**src/rtl/lcd_rgb_rx.sv**
```systemverilog
// RGB565 LCD stream receiver: pixel coordinates, frame-format measurement and lock.
// Optional blanking-data check (blank_err output) under LCD_RGB_RX_BLANK_CHECK_EN.
//   state  | meaning
//   SEARCH | waiting for the first VS edge, current frame discarded
//   TRACK  | measuring frames, counting consecutive identical formats
//   LOCKED | format stable, any violation drops back to TRACK
module lcd_rgb_rx #(
   parameter logic HS_POL      = 1'b1,
   parameter logic VS_POL      = 1'b1,
   parameter int   LOCK_FRAMES = 2
) (
   input  logic        sys_clk,
   input  logic        sys_rst_n,
   input  logic        lcd_hs,
   input  logic        lcd_vs,
   input  logic        lcd_de,
   input  logic [15:0] lcd_rgb,
   output logic        pix_valid,
   output logic [15:0] pix_data,
   output logic [10:0] pix_x,
   output logic [10:0] pix_y,
   output logic        line_start,
   output logic        frame_start,
   output logic [10:0] meas_hvalid,
   output logic [10:0] meas_htotal,
   output logic [10:0] meas_vvalid,
   output logic [10:0] meas_vtotal,
   output logic        locked,
   output logic        fmt_err
`ifdef LCD_RGB_RX_BLANK_CHECK_EN
  ,output logic        blank_err
`endif
);
   typedef enum logic [1:0] {SEARCH, TRACK, LOCKED} state_t;

   localparam logic [10:0] MAX      = 11'h7FF;
   localparam logic [3:0]  LOCK_TGT = 4'(LOCK_FRAMES - 1);

   logic        hs_q, hs_p_q, vs_q, vs_p_q, de_q, line_act_q, hval_set_q;
   logic [15:0] rgb_q;
   logic [10:0] x_cnt_q, y_q, h_cnt_q, v_cnt_q, htot_last_q, hval_frm_q;
   logic [21:0] wd_q;
   state_t      state_q;
   logic [3:0]  match_q;
   logic        pix_valid_q, line_start_q, frame_start_q, locked_q, fmt_err_q, blank_err_q;
   logic [15:0] pix_data_q;
   logic [10:0] pix_x_q, pix_y_q, meas_hval_q, meas_htot_q, meas_vval_q, meas_vtot_q;

   logic        hs_edge, vs_edge, de_rise, line_end, x_sat_err, hval_err, vs_de_err;
   logic        blank_hit, mid_err, fmt_match, wd_hit;
   logic [10:0] line_len, x_d, y_inc, y_d, hval_fin, vval_fin, htot_fin;
   logic [3:0]  match_d;

   always_comb begin
      hs_edge   = (hs_q == HS_POL) && (hs_p_q != HS_POL);
      vs_edge   = (vs_q == VS_POL) && (vs_p_q != VS_POL);
      // A VS edge during DE closes the running line; the pixel on that edge opens a new one.
      de_rise   = de_q && (!line_act_q || vs_edge);
      line_end  = line_act_q && (!de_q || vs_edge);
      line_len  = (x_cnt_q == MAX) ? MAX : x_cnt_q + 11'd1;
      x_d       = x_cnt_q;
      if (de_rise)
         x_d = 11'd0;
      else if (de_q && (x_cnt_q != MAX))
         x_d = x_cnt_q + 11'd1;
      x_sat_err = de_q && !de_rise && (x_cnt_q == MAX - 11'd1);
      y_inc     = (y_q == MAX) ? MAX : y_q + 11'd1;
      y_d       = vs_edge ? 11'd0 : (line_end ? y_inc : y_q);
      hval_err  = line_end && hval_set_q && (line_len != hval_frm_q);
      vs_de_err = vs_edge && de_q;
      hval_fin  = (line_end && !hval_set_q) ? line_len : hval_frm_q;
      vval_fin  = line_end ? y_inc : y_q;
      htot_fin  = hs_edge ? h_cnt_q : htot_last_q;
      fmt_match = (hval_fin == meas_hval_q) && (htot_fin == meas_htot_q) &&
                  (vval_fin == meas_vval_q) && (v_cnt_q == meas_vtot_q);
      match_d   = fmt_match ? ((match_q == 4'hF) ? 4'hF : match_q + 4'd1) : 4'd0;
`ifdef LCD_RGB_RX_BLANK_CHECK_EN
      blank_hit = !de_q && (rgb_q != 16'h0000);
`else
      blank_hit = 1'b0;
`endif
      mid_err   = x_sat_err || hval_err || vs_de_err || blank_hit;
      wd_hit    = &wd_q;
   end

   always_ff @(posedge sys_clk or negedge sys_rst_n) begin
      if (!sys_rst_n) begin
         {hs_q, hs_p_q, vs_q, vs_p_q, de_q, line_act_q, hval_set_q} <= '0;
         rgb_q       <= '0;
         x_cnt_q     <= '0;
         y_q         <= '0;
         h_cnt_q     <= '0;
         v_cnt_q     <= '0;
         htot_last_q <= '0;
         hval_frm_q  <= '0;
         wd_q        <= '0;
      end else begin
         hs_q        <= lcd_hs;
         hs_p_q      <= hs_q;
         vs_q        <= lcd_vs;
         vs_p_q      <= vs_q;
         de_q        <= lcd_de;
         rgb_q       <= lcd_rgb;
         line_act_q  <= de_q;
         x_cnt_q     <= x_d;
         y_q         <= y_d;
         h_cnt_q     <= hs_edge ? 11'd1 : ((h_cnt_q == MAX) ? MAX : h_cnt_q + 11'd1);
         if (hs_edge)
            htot_last_q <= h_cnt_q;
         if (vs_edge)
            v_cnt_q <= hs_edge ? 11'd1 : 11'd0;
         else if (hs_edge && (v_cnt_q != MAX))
            v_cnt_q <= v_cnt_q + 11'd1;
         if (vs_edge)
            hval_set_q <= 1'b0;
         else if (line_end && !hval_set_q) begin
            hval_frm_q <= line_len;
            hval_set_q <= 1'b1;
         end
         wd_q <= (vs_edge || wd_hit) ? 22'd0 : wd_q + 22'd1;
      end
   end

   always_ff @(posedge sys_clk or negedge sys_rst_n) begin
      if (!sys_rst_n) begin
         state_q       <= SEARCH;
         match_q       <= '0;
         {pix_valid_q, line_start_q, frame_start_q, locked_q, fmt_err_q, blank_err_q} <= '0;
         pix_data_q    <= '0;
         pix_x_q       <= '0;
         pix_y_q       <= '0;
         meas_hval_q   <= '0;
         meas_htot_q   <= '0;
         meas_vval_q   <= '0;
         meas_vtot_q   <= '0;
      end else begin
         pix_valid_q   <= de_q;
         pix_data_q    <= de_q ? rgb_q : 16'h0000;
         pix_x_q       <= de_q ? x_d : 11'd0;
         pix_y_q       <= de_q ? y_d : 11'd0;
         line_start_q  <= de_rise;
         frame_start_q <= vs_edge;
         blank_err_q   <= blank_hit;
         fmt_err_q     <= x_sat_err || hval_err || vs_de_err;
         if (vs_edge && (state_q != SEARCH)) begin
            meas_hval_q <= hval_fin;
            meas_htot_q <= htot_fin;
            meas_vval_q <= vval_fin;
            meas_vtot_q <= v_cnt_q;
         end
         case (state_q)
            SEARCH: if (vs_edge) begin
               state_q <= TRACK;
               match_q <= 4'd0;
            end
            TRACK: if (vs_edge) begin
               match_q <= match_d;
               if (match_d >= LOCK_TGT) begin
                  state_q  <= LOCKED;
                  locked_q <= 1'b1;
               end
            end
            LOCKED: begin
               if (vs_edge && !fmt_match)
                  fmt_err_q <= 1'b1;
               if ((vs_edge && !fmt_match) || mid_err) begin
                  state_q  <= TRACK;
                  locked_q <= 1'b0;
                  match_q  <= 4'd0;
               end
            end
            default: state_q <= SEARCH;
         endcase
         if (wd_hit) begin
            state_q  <= SEARCH;
            locked_q <= 1'b0;
         end
      end
   end

   assign pix_valid   = pix_valid_q;
   assign pix_data    = pix_data_q;
   assign pix_x       = pix_x_q;
   assign pix_y       = pix_y_q;
   assign line_start  = line_start_q;
   assign frame_start = frame_start_q;
   assign meas_hvalid = meas_hval_q;
   assign meas_htotal = meas_htot_q;
   assign meas_vvalid = meas_vval_q;
   assign meas_vtotal = meas_vtot_q;
   assign locked      = locked_q;
   assign fmt_err     = fmt_err_q;
`ifdef LCD_RGB_RX_BLANK_CHECK_EN
   assign blank_err   = blank_err_q;
`endif
endmodule

```
**config.mk**
```make
export PLATFORM = asap7
export DESIGN_NAME = lcd_rgb_rx
export DESIGN_NICKNAME = d
export VERILOG_FILES = /design/src/rtl/lcd_rgb_rx.sv
export SDC_FILE = /design/constraint.sdc
export NUM_CORES = 1
export LEC_CHECK = 0
export ABC_AREA = 1
export BUFFER_PORTS_ARGS = -buffer_cell BUFx2_ASAP7_75t_R
export CAP_MARGIN = 25
export CORE_UTILIZATION = 55
export CORNER = WC
export DETAILED_ROUTE_END_ITERATION = 8
export PLACE_DENSITY_LB_ADDON = 0.1
export REMOVE_ABC_BUFFERS = 1
export SLEW_MARGIN = 20
export SYNTH_ARGS = -nofsm -noshare
export SYNTH_HDL_FRONTEND = slang
export SYNTH_SLANG_ARGS = --single-unit
export TNS_END_PERCENT = 50
```
**constraint.sdc**
```tcl
# times in ps, capacitances in fF
create_clock -name sys_clk -period 670 [get_ports sys_clk]
set_input_delay 134 -clock sys_clk [delete_from_list [all_inputs] [get_ports sys_clk]]
set_output_delay 134 -clock sys_clk [all_outputs]
set_load 3 [all_outputs]
```
==> results of run 1 <==
-- synthesized netlist by cell type, drive strengths merged --
master     number
INV           215
DFFASRHQN     199
NOR2          168
NAND2         128
AO21           79
OAI21          52
BUF            50
XOR2           50
AND3           47
AOI21          43
AND2           41
NAND3          23
OA211          16
OA21           15
NOR3            7
OR3             4
XNOR2           4
AND4            3
AOI211          3
OAI22           3
OR4             3
AND5            1
OR2             1
TIEHI           1
-- sequential cells by signal (all words and copies together), names as in the netlist, 2 cells and up --
register,cells
htot_last_q,11
meas_htotal,11
meas_hvalid,11
meas_vtotal,11
pix_y,11
meas_vvalid,11
pix_data,16
y_q,11
rgb_q,16
x_cnt_q,11
state_q,2
wd_q,22
v_cnt_q,11
pix_x,11
h_cnt_q,11
hval_frm_q,11
-- layout make-up --
cell class                 instances  area, sq um
timing repair buffer             190         14.3
tie                              199         8.70
sequential                       199         75.4
tap                              126         3.67
fill                            1632          101
clock inverter                    13         2.19
clock buffer                      19         3.78
multi-input combinational        691         71.8
inverter                         215         9.70
-- repair_timing --
item,4_1_cts,5_1_grt
hold endpoints to repair,18,1
hold buffers,18,1
setup endpoints to repair,0,3
setup buffers,0,25
resized for setup,0,6
-- metrics by stage --
step,setup TNS (ps),power (mW)
after floorplan,-4332,0.524
after global placement,0,0.584
after detailed placement,0,0.586
after CTS,0,0.798
after global routing,-4.76,0.826
final,0,0.795
-- worst max-delay path, stage by stage, from the launching register on --
cell	delay (ps)
DFFASRHQNx1_ASAP7_75t_R	108
NOR2x2_ASAP7_75t_R	38
NAND2x2_ASAP7_75t_R	48
BUFx2_ASAP7_75t_R	45
OAI21x1_ASAP7_75t_R	19
NAND2x1_ASAP7_75t_R	42
NAND2x1_ASAP7_75t_R	23
XOR2x2_ASAP7_75t_R	52
NOR2x1_ASAP7_75t_R	16
NAND2x1_ASAP7_75t_R	19
NOR2x1_ASAP7_75t_R	19
NAND2x1_ASAP7_75t_R	21
AOI21x1_ASAP7_75t_R	26
NAND3x1_ASAP7_75t_R	35
INVx2_ASAP7_75t_R	21
AOI21x1_ASAP7_75t_R	29
NAND2x1_ASAP7_75t_R	27
OAI21x1_ASAP7_75t_R	22
-- cell families (layout without fill, tap and decap cells) --
group,after synthesis,in the layout,synth area share (%)
buf+inv,265,437,8.53
compound gates,211,211,13.9
flops,199,199,46.9
xor+xnor,54,54,5.41
simple gates,426,426,25.2
other cells,1,199,0.0272
-- layer usage --
| layer | GRT usage (%) | vias to the layer above | routed length (um) |
|---|---|---|---|
| M7 | 0 | - | 0 |
| M6 | 0 | 0 | 0 |
| M5 | 2.55 | 0 | 66 |
| M4 | 2.57 | 79 | 228 |
| M3 | 20.3 | 494 | 1450 |
| M2 | 22.5 | 5736 | 1090 |
| M1 | - | 4049 | - |
-- worst max path at each step --
stage                          from                          to  slack (ps)  cells after the start
3_5_place_dp   x_cnt_q[1]$_DFF_PN0_      state_q[0]$_DFFE_PN0P_          11                     17
2_1_floorplan      vs_p_q$_DFF_PN0_  meas_hvalid[5]$_DFFE_PN0P_        -202                      6
6_report       x_cnt_q[1]$_DFF_PN0_      state_q[0]$_DFFE_PN0P_          23                     17
4_1_cts        x_cnt_q[1]$_DFF_PN0_      state_q[0]$_DFFE_PN0P_           5                     17
3_3_place_gp         de_q$_DFF_PN0_      state_q[0]$_DFFE_PN0P_          25                     16
5_1_grt        x_cnt_q[1]$_DFF_PN0_      state_q[0]$_DFFE_PN0P_          -3                     16
-- power breakdown --
group | switching, mW | internal [mW] | total, mW
Clock | 0.108 | 0.102 | 0.211
Sequential | 0.0341 | 0.245 | 0.280
Combinational | 0.174 | 0.129 | 0.304
==> impl_summary.txt, run 1 <==
----------------------------------------------------
[Final layout]
  Most common cell after layout, fill and taps aside ... INVx1_ASAP7_75t_R
  Net total in the final layout ... between 1500 and 2000
  Commonest cells after routing, fill and taps aside ... INVx1_ASAP7_75t_R (201), DFFASRHQNx1_ASAP7_75t_R (199), TIEHIx1_ASAP7_75t_R (199)
  Share of cells above drive strength 1 ... 24.8%
  Final instance area ... approximately 190 sq um
  Number of antenna diodes ... 0
  Post-route insts no fill ... 1652
  Core occupancy in the finished layout ... 65.3%
  Relative area change from synthesis to final layout ... 17.9%

[Floorplanning]
  Die W ... 19.1 um
  Core outline area ... 290 sq um
  I/O pin total ... 108
  Floorplan die height ... 19.1 um
  Die area ... 365 sq um
  Initial Util ... 55.4%
  Row cnt ... 63

[Critical path]
  Reg-to-reg setup timing slack ... 23 ps
  Depth of the worst register-to-register path ... 17
  Startpoint of the most critical register-to-register path ... x_cnt_q[1]$_DFF_PN0_
  Critical path startpoint category ... register
  CP Class ... reg -> reg
  Required time of the critical path ... 765 ps
  Arr. time, crit path ... 743 ps
  Worst R2R End ... state_q[0]$_DFFE_PN0P_
  Maximum fanout count along the critical path ... 7
  Crit end category ... register

[STA]
  Final Setup Violations ... 0
  Number of max-slew violations in the final report ... 0
  Achievable frequency ... between 1500 and 2000 MHz
  Fin Hold WS ... 9.33 ps
  Count of endpoints failing hold in the final timing report ... 0
  Worst-Margin Slew ... 232 ps
  Fin crit period ... 647 ps
  Max Clock Skew ... roughly 9.2 ps
  Slew HR ... between 20% and 30%
  Fraction of the cycle the final worst path needs ... 96.6%
  Crit path setup slack, layout ... 22.6 ps

[Global route]
  Number of global-route vias before repair ... 9649
  Maximum number of pins on one net before global-route repair ... 72
  Wire length of the first global-routing pass ... about 4600 um
  Total track usage ... 9.79%
  GRT overflow ... 0

[Placement]
  Final weighted congestion in routability-driven placement ... 0.563
  Worst Setup Slack post-DPL ... 11.0 ps
  Cells after DPL ... roughly 1600
  Detail Placement HPWL ... 2100 um
  Total placed instance area ... 180 sq um
  Number of buffer cells added on primary ports ... 107

[Yosys]
  Area of the mapped netlist ... approximately 160 sq um
  Largest cells by area after synthesis ... DFFASRHQNx1_ASAP7_75t_R (47%), NOR2x1_ASAP7_75t_R (8.8%), NAND2x1_ASAP7_75t_R (6.5%)
  Synth cell types ... 34
  Yosys warnings ... 1
  Count of state elements after synthesis ... 199
  Synthesized netlist cell count ... 1156
  Top cell type's share of synthesized area ... 46.9%
  Cell taking the most area after synthesis ... DFFASRHQNx1_ASAP7_75t_R
  Synthesized area per cell ... 0.139 sq um
  Sequential element share of the synthesized area ... a little under half

[Flow run]
  Maxcap violations ... 0

[Clock tree]
  Root buffer cell ... BUFx4_ASAP7_75t_R
  Reg clk slew, reported paths ... 27 ps
  Clk Latency, worst-skew pair ... 131 ps
  H-tree depth ... 4
  Number of clock sinks ... between 150 and 200
  Clock tree from TritonCTS ... built
  Maximum number of buffers from clock root to sink ... 2
  Number of buffers added by the clock tree synthesis step ... 17

[Drt]
  Vias per Instance ... roughly 6.3
  1st-pass router iterations ... 4
  Drt initial violations ... about 220
  DRC viols ... 0
  Final ANT Viol Nets ... 0
  Routed via count ... 10400
  WL final ... 2840 um
  DR WL/cell ... 1.72 um

[Power]
  Leak pwr ... 1830 nW
  Worst supply voltage drop on vdd ... approximately 2.0 mV
  Pwr per Cell Area ... roughly 4200 nW/um^2

[Worst hold path]
  Class of the tightest hold or removal check ... in -> async

[Run status]
  Result of the run ... finished clean

----------------------------------------------------
Power figures use the tool's default switching activity.
==> run 2: changes to the inputs <==
--- a/config.mk
+++ b/config.mk
@@ -8,8 +8,9 @@
 export ABC_AREA = 1
 export BUFFER_PORTS_ARGS = -buffer_cell BUFx2_ASAP7_75t_R
 export CAP_MARGIN = 25
-export CORE_UTILIZATION = 55
+export CORE_UTILIZATION = 56
 export CORNER = WC
+export CTS_BUF_LIST = BUFx8_ASAP7_75t_R
 export DETAILED_ROUTE_END_ITERATION = 8
 export PLACE_DENSITY_LB_ADDON = 0.1
 export REMOVE_ABC_BUFFERS = 1
==> run 2 against run 1 <==
Compared with the run above:
- clock power decreased by 14%
- core utilization increased by 0.50 points
- critical endpoint unchanged
- largest cell class unchanged
- highest routed layer unchanged
- cell area decreased by 1.8%
- non-clock buffer count decreased by 35
- critical path type unchanged
==> impl_summary.txt, run 2 (same netlist as run 1, synthesis figures left out) <==
----------------------------------------------------
[Run status]
  Result of the run ... finished clean (unchanged)

[Drt]
  WL final ... 2760 um (was 2840 um)
  Drt initial violations ... 202 (was 218)
  1st-pass router iterations ... 4 (unchanged)
  DR WL/cell ... 1.71 um (was 1.72 um)
  Final ANT Viol Nets ... 0 (unchanged)
  DRC viols ... 0 (unchanged)
  Routed via count ... 10200 (was 10400)
  Vias per Instance ... 6.29 (was 6.27)

[Floorplanning]
  Die area ... 359 sq um (was 365 sq um)
  I/O pin total ... 108 (unchanged)
  Floorplan die height ... 18.9 um (was 19.1 um)
  Initial Util ... 56.8% (was 55.4%)
  Row cnt ... 62 (was 63)
  Die W ... 18.9 um (was 19.1 um)
  Core outline area ... 283 sq um (was 290 sq um)

[Final layout]
  Core occupancy in the finished layout ... 65.8% (was 65.3%)
  Commonest cells after routing, fill and taps aside ... INVx1_ASAP7_75t_R (202), DFFASRHQNx1_ASAP7_75t_R (199), TIEHIx1_ASAP7_75t_R (199) (was INVx1_ASAP7_75t_R (201), DFFASRHQNx1_ASAP7_75t_R (199), TIEHIx1_ASAP7_75t_R (199))
  Relative area change from synthesis to final layout ... 15.8% (was 17.9%)
  Count of filler cells inserted in the layout ... 1595 (was 1632)
  Reg with most FFs ... wd_q (unchanged)
  Share of cells above drive strength 1 ... 23.1% (was 24.8%)
  Flip-flop count of the largest register, all copies and words added ... 22 (unchanged)
  Net total in the final layout ... 1499 (was 1534)
  Number of antenna diodes ... 0 (unchanged)
  Most common cell after layout, fill and taps aside ... INVx1_ASAP7_75t_R (unchanged)
  Post-route insts no fill ... 1615 (was 1652)
  Final instance area ... 186 sq um (was 190 sq um)

[Placement]
  Total placed instance area ... 180 sq um (unchanged)
  Detail Placement HPWL ... 2100 um (about the same)
  Number of buffer cells added on primary ports ... 107 (unchanged)
  Cells after DPL ... 1574 (was 1576)
  Worst Setup Slack post-DPL ... 8.28 ps (was 11.0 ps)
  Final weighted congestion in routability-driven placement ... 0.558 (was 0.563)

[Clock tree]
  Maximum number of buffers from clock root to sink ... 2 (unchanged)
  Root buffer cell ... BUFx8_ASAP7_75t_R (was BUFx4_ASAP7_75t_R)
  Clk Latency, worst-skew pair ... 98 ps (was 131 ps)
  H-tree depth ... 4 (unchanged)
  Number of clock sinks ... 199 (unchanged)
  Number of buffers added by the clock tree synthesis step ... 17 (unchanged)
  Clock tree from TritonCTS ... built (unchanged)
  Reg clk slew, reported paths ... 32 ps (was 27 ps)

[STA]
  Achievable frequency ... 1560 MHz (was 1540 MHz)
  Number of max-slew violations in the final report ... 0 (unchanged)
  Crit path setup slack, layout ... 28.5 ps (was 22.6 ps)
  Slew HR ... 37.7% (was 27.5%)
  Fin crit period ... 642 ps (was 647 ps)
  Final Setup Violations ... 0 (unchanged)
  Setup repair after global routing missed its margin ... no
  Count of endpoints failing hold in the final timing report ... 0 (unchanged)
  Fraction of the cycle the final worst path needs ... 95.8% (was 96.6%)
  Max Clock Skew ... 9.13 ps (was 9.20 ps)
  Worst-Margin Slew ... 199 ps (was 232 ps)

[Critical path]
  Arr. time, crit path ... 707 ps (was 743 ps)
  Crit end category ... register (unchanged)
  Required time of the critical path ... 735 ps (was 765 ps)
  Depth of the worst register-to-register path ... 16 (was 17)
  Maximum fanout count along the critical path ... 8 (was 7)
  Critical path startpoint category ... register (unchanged)
  CP Class ... reg -> reg (unchanged)

[Global route]
  Wire length of the first global-routing pass ... 4560 um (was 4630 um)
  Total track usage ... 9.69% (was 9.79%)
  Maximum number of pins on one net before global-route repair ... 82 (was 72)
  GRT overflow ... 0 (unchanged)
  Number of global-route vias before repair ... 9403 (was 9649)

[Flow run]
  Maxcap violations ... 0 (unchanged)

[Worst hold path]
  Hold Path Depth ... 1
  Class of the tightest hold or removal check ... in -> reg (was in -> async)

[Power]
  Worst supply voltage drop on vdd ... 1.88 mV (was 2.05 mV)
  Pwr per Cell Area ... 4100 nW/um^2 (was 4190 nW/um^2)
  Leak pwr ... 1770 nW (was 1830 nW)

----------------------------------------------------
==> run 2: path summary, 6_finish.rpt <==
path                                       from                      to  slack, ps
max in group asynchronous             sys_rst_n  v_cnt_q[4]$_DFFE_PN0P_        418
max reg2reg                x_cnt_q[1]$_DFF_PN0_  state_q[0]$_DFFE_PN0P_         28
min in group asynchronous             sys_rst_n  pix_data[12]$_DFF_PN0_         51
min                                  lcd_rgb[4]      rgb_q[4]$_DFF_PN0_         34
min reg2reg                 rgb_q[14]$_DFF_PN0_  pix_data[14]$_DFF_PN0_         71
max                        x_cnt_q[1]$_DFF_PN0_  state_q[0]$_DFFE_PN0P_         28
==> run 2: area by class of cell <==
cell class	count	area, sq um	share of cell area, %
tie	199	8.70	4.67
multi-input combinational	691	72.0	38.7
clock buffer	17	2.97	1.60
inverter	215	9.68	5.20
clock inverter	15	2.08	1.12
timing repair buffer	155	11.8	6.32
tap	124	3.62	1.94
sequential	199	75.4	40.5
==> run 2: per-stage QoR <==
stage                     total power [mW]  TNS [ps]  hold WS [ps]
after floorplan                      0.524     -4332          71.5
after global placement               0.585         0          72.3
after detailed placement             0.587         0          72.3
after CTS                            0.767         0          28.3
after global routing                 0.795         0          26.4
final                                0.764         0          34.4
==> run 2: worst max-delay path, stage by stage, from the launching register on <==
cell,delay [ps]
DFFASRHQNx1_ASAP7_75t_R,109
NOR2x2_ASAP7_75t_R,32
NAND2x2_ASAP7_75t_R,39
BUFx2_ASAP7_75t_R,42
XOR2x2_ASAP7_75t_R,51
NOR2x1_ASAP7_75t_R,22
OAI21x1_ASAP7_75t_R,35
XOR2x2_ASAP7_75t_R,50
NAND2x1_ASAP7_75t_R,23
INVx1_ASAP7_75t_R,19
NAND2x1_ASAP7_75t_R,19
NOR2x1_ASAP7_75t_R,22
NAND3x1_ASAP7_75t_R,29
OAI21x1_ASAP7_75t_R,32
AOI21x1_ASAP7_75t_R,36
NAND2x1_ASAP7_75t_R,27
OAI21x1_ASAP7_75t_R,22
==> run 2: what timing repair did <==
item                       CTS  global route
setup endpoints to repair    0             3
hold buffers                 0             0
resized for setup            0             5
hold endpoints to repair     0             0
setup buffers                0             9
==> run 2: report_power, final <==
| part | total (mW) | internal [mW] | switching, mW |
|---|---|---|---|
| logic | 0.303 | 0.128 | 0.174 |
| registers | 0.279 | 0.245 | 0.0340 |
| clock network | 0.181 | 0.0778 | 0.104 |
| total | 0.764 | 0.451 | 0.311 |
==> run 2: per-layer routing <==
metal  GRT usage [%]  wire [um]  vias to the layer above
M1                 -          -                     3979
M2              22.6       1060                     5618
M3              20.1       1420                      473
M4              2.78        231                       81
M5              2.05         52                        0
M6                 0          0                        0
M7                 0          0                        -
==> run 3: changes to the inputs <==
--- a/config.mk
+++ b/config.mk
@@ -12,7 +12,8 @@
 export CORNER = WC
 export CTS_BUF_LIST = BUFx8_ASAP7_75t_R
 export DETAILED_ROUTE_END_ITERATION = 8
-export PLACE_DENSITY_LB_ADDON = 0.1
+export PLACE_DENSITY = 0.88
+export RECOVER_POWER = 25
 export REMOVE_ABC_BUFFERS = 1
 export SLEW_MARGIN = 20
 export SYNTH_ARGS = -nofsm -noshare
==> run 3 against run 2 <==
Compared with the run above:
- the flow now finishes with violations (max-slew violations)
- largest power group unchanged
- first-iteration DRC count shrank 0.99%
- global-route usage up 0.075 points
- die area stayed put
- power rose by 2.0%
- highest routed layer unchanged
- worst setup slack worse by 8.3 ps
- cell count increased by 0.68%
- critical path type unchanged
==> impl_summary.txt, run 3 (same netlist as run 1, synthesis figures left out) <==
----------------------------------------------------
[Critical path]
  CP max stage delay ... 116 ps (was 109 ps)
  Required time of the critical path ... 734 ps (was 735 ps)
  Startpoint of the most critical register-to-register path ... x_cnt_q[1]$_DFF_PN0_ (unchanged)
  Buffers and inverters on the worst path ... 3 (was 2)
  Worst R2R End ... state_q[1]$_DFFE_PN0P_ (was state_q[0]$_DFFE_PN0P_)
  Gate family responsible for the most delay along the worst path ... simple AND/OR/NAND/NOR gates (unchanged)
  Reg-to-reg setup timing slack ... 20 ps (was 28 ps)
  Crit end category ... register (unchanged)
  Critical path startpoint category ... register (unchanged)
  Standard cell with the maximum stage delay on the critical path ... DFFASRHQNx1_ASAP7_75t_R (unchanged)
  CP Class ... reg -> reg (unchanged)
  Worst path cell trace ... NOR2x2, NAND2x2, BUFx6f, INVx2, NAND2x1, NAND2x1, NAND2x1, XOR2x2, NOR2x1, NAND2x1, NOR2x1, NAND2x1, AOI21x1, NAND3x2, INVx2, AOI21x1, NAND2x1, OAI21x1 (was NOR2x2, NAND2x2, BUFx2, XOR2x2, NOR2x1, OAI21x1, XOR2x2, NAND2x1, INVx1, NAND2x1, NOR2x1, NAND3x1, OAI21x1, AOI21x1, NAND2x1, OAI21x1)
  Arr. time, crit path ... 714 ps (was 707 ps)
  Maximum fanout count along the critical path ... 5 (was 8)
  Depth of the worst register-to-register path ... 18 (was 16)
  CP dominant cell by count ... NAND2x1_ASAP7_75t_R

[Clock tree]
  Clk Latency, worst-skew pair ... 96 ps (was 98 ps)
  Number of clock sinks ... 199 (unchanged)
  Clock tree from TritonCTS ... built (unchanged)
  H-tree depth ... 4 (unchanged)
  Maximum number of buffers from clock root to sink ... 2 (unchanged)
  Reg clk slew, reported paths ... 33 ps (was 32 ps)
  Number of buffers added by the clock tree synthesis step ... 17 (unchanged)
  Root buffer cell ... BUFx8_ASAP7_75t_R (unchanged)

[Final layout]
  Most common cell after layout, fill and taps aside ... INVx1_ASAP7_75t_R (unchanged)
  Number of antenna diodes ... 0 (unchanged)
  Post-route insts no fill ... 1626 (was 1615)
  Relative area change from synthesis to final layout ... 16.8% (was 15.8%)
  Area used by multi-input combinational logic ... 72.2 sq um (was 72.0 sq um)
  Commonest cells after routing, fill and taps aside ... INVx1_ASAP7_75t_R (203), DFFASRHQNx1_ASAP7_75t_R (199), TIEHIx1_ASAP7_75t_R (199) (was INVx1_ASAP7_75t_R (202), DFFASRHQNx1_ASAP7_75t_R (199), TIEHIx1_ASAP7_75t_R (199))
  Flip-flop count of the largest register, all copies and words added ... 22 (unchanged)
  Count of filler cells inserted in the layout ... 1305 (was 1595)
  Reg with most FFs ... wd_q (unchanged)
  Net total in the final layout ... 1510 (was 1499)
  FF+latch area ... 75.4 sq um (unchanged)
  Share of cells above drive strength 1 ... 23.8% (was 23.1%)

[Worst hold path]
  Hold Path Depth ... 1 (unchanged)
  End point of the worst hold path ... rgb_q[6]$_DFF_PN0_ (was rgb_q[4]$_DFF_PN0_)
  Launch instance of the worst min-delay path ... lcd_rgb[6] (was lcd_rgb[4])
  Class of the tightest hold or removal check ... in -> reg (unchanged)

[STA]
  Fin crit period ... 650 ps (was 642 ps)
  Number of max-slew violations in the final report ... 101 (was 0)
  Achievable frequency ... 1540 MHz (was 1560 MHz)
  Count of endpoints failing hold in the final timing report ... 0 (unchanged)
  Fraction of the cycle the final worst path needs ... 97.0% (was 95.8%)
  Final Setup Violations ... 0 (unchanged)
  Slew HR ... -105% (was 37.7%)
  Worst-Margin Slew ... 654 ps (was 199 ps)
  Max Clock Skew ... 8.39 ps (was 9.13 ps)

[Placement]
  Final weighted congestion in routability-driven placement ... 0.562 (was 0.558)
  Detail Placement HPWL ... 2120 um (was 2100 um)
  Cells after DPL ... 1578 (was 1574)
  Number of buffer cells added on primary ports ... 107 (unchanged)

[Power]
  Combinational share of power ... 39.1% (was 39.7%)
  Leak pwr ... 1800 nW (was 1770 nW)
  Pwr per Cell Area ... 4150 nW/um^2 (was 4100 nW/um^2)
  Fraction of power consumed by the clock network ... 25.0% (was 23.8%)
  Total power after layout ... 0.779 mW (was 0.764 mW)
  Cell Int Power ... 0.455 mW (was 0.451 mW)
  Worst supply voltage drop on vdd ... 1.89 mV (was 1.88 mV)
  Power share of the sequential group ... 35.9% (was 36.6%)
  Net Switching ... 0.322 mW (was 0.311 mW)
  Net switching fraction of the power ... 41.3% (was 40.8%)

[Drt]
  Length of routed M3 wiring ... 1490 um (was 1420 um)
  Final ANT Viol Nets ... 0 (unchanged)
  Routed via count ... 10300 (was 10200)
  Vias per Instance ... 6.33 (was 6.29)
  Length of routed wiring on M2 ... 964 um (was 1060 um)
  DRC viols ... 0 (unchanged)
  Drt initial violations ... 200 (was 202)
  1st-pass router iterations ... 4 (unchanged)
  DR WL/cell ... 1.73 um (was 1.71 um)
  M4 layer wire length in the routed design ... 306 um (was 231 um)
  WL final ... 2810 um (was 2760 um)

[Floorplanning]
  Core outline area ... 283 sq um (unchanged)
  I/O pin total ... 108 (unchanged)
  Die area ... 359 sq um (unchanged)
  Floorplan die height ... 18.9 um (unchanged)
  Row cnt ... 62 (unchanged)
  Die W ... 18.9 um (unchanged)
  Initial Util ... 56.8% (unchanged)

[Global route]
  Maximum number of pins on one net before global-route repair ... 101 (was 82)
  GRT overflow ... 0 (unchanged)
  Total track usage ... 9.77% (was 9.69%)
  Wire length of the first global-routing pass ... 4620 um (was 4560 um)
  Number of global-route vias before repair ... 9611 (was 9403)

[Flow run]
  Maxcap violations ... 0 (unchanged)

[Run status]
  Violations in the final reports ... max-slew violations
  Result of the run ... complete, but fails checks (was finished clean)

----------------------------------------------------
run 3: how the worst max path moves through the flow:
stage,cells after the start,startpoint,end
finish,18,x_cnt_q[1]$_DFF_PN0_,state_q[1]$_DFFE_PN0P_
global route,18,x_cnt_q[1]$_DFF_PN0_,state_q[0]$_DFFE_PN0P_
CTS,17,wd_q[0]$_DFF_PN0_,state_q[0]$_DFFE_PN0P_
detailed placement,17,wd_q[0]$_DFF_PN0_,state_q[0]$_DFFE_PN0P_
global placement,17,wd_q[0]$_DFF_PN0_,state_q[0]$_DFFE_PN0P_
floorplan,6,vs_p_q$_DFF_PN0_,meas_hvalid[5]$_DFFE_PN0P_
run 3: power by group through the flow:
stage / logic, mW / registers (mW) / clock network (mW)
3_3_place_gp: 0.298 / 0.284 / 0
3_5_place_dp: 0.303 / 0.285 / 0
6_report: 0.304 / 0.280 / 0.195
2_1_floorplan: 0.243 / 0.282 / 0
4_1_cts: 0.304 / 0.280 / 0.197
5_1_grt: 0.321 / 0.282 / 0.205
run 3: cell type report:
cell class | instances | area share (%)
Clock inverter | 15 | 1.40
Tie cell | 199 | 4.63
Clock buffer | 17 | 1.58
Inverter | 215 | 5.15
Multi-Input combinational cell | 691 | 38.4
Sequential cell | 199 | 40.1
Timing Repair Buffer | 166 | 6.74
Tap cell | 124 | 1.92
run 3: per-stage QoR:
stage / TNS, ps / hold slack [ps] / worst slack, ps / utilization (%) / cell area, sq um
after detailed placement: 0 / 73.4 / 7.60 / 63.8 / 180
after CTS: 0 / 31.1 / 1.72 / 65.8 / 186
after global routing: -1.45 / 25.9 / -1.09 / 66.4 / 188
after global placement: 0 / 71.9 / 26.3 / 63.8 / 180
final: 0 / 33.9 / 20.2 / 66.4 / 188
after floorplan: -4332 / 71.5 / -202 / - / 165
run 3: what timing repair did:
| item | CTS | global route |
|---|---|---|
| gates resized for setup | 0 | 8 |
| setup endpoints to repair | 0 | 15 |
| hold buffers | 0 | 0 |
| setup buffers | 0 | 16 |
run 3: per-layer routing:
layer	track usage [%]	vias up	part of all wire (%)
M1	-	4002	-
M2	22.0	5603	34
M3	20.8	612	53
M4	3.16	75	11
M5	1.83	0	1.9
M6	0	0	0
M7	0	-	0
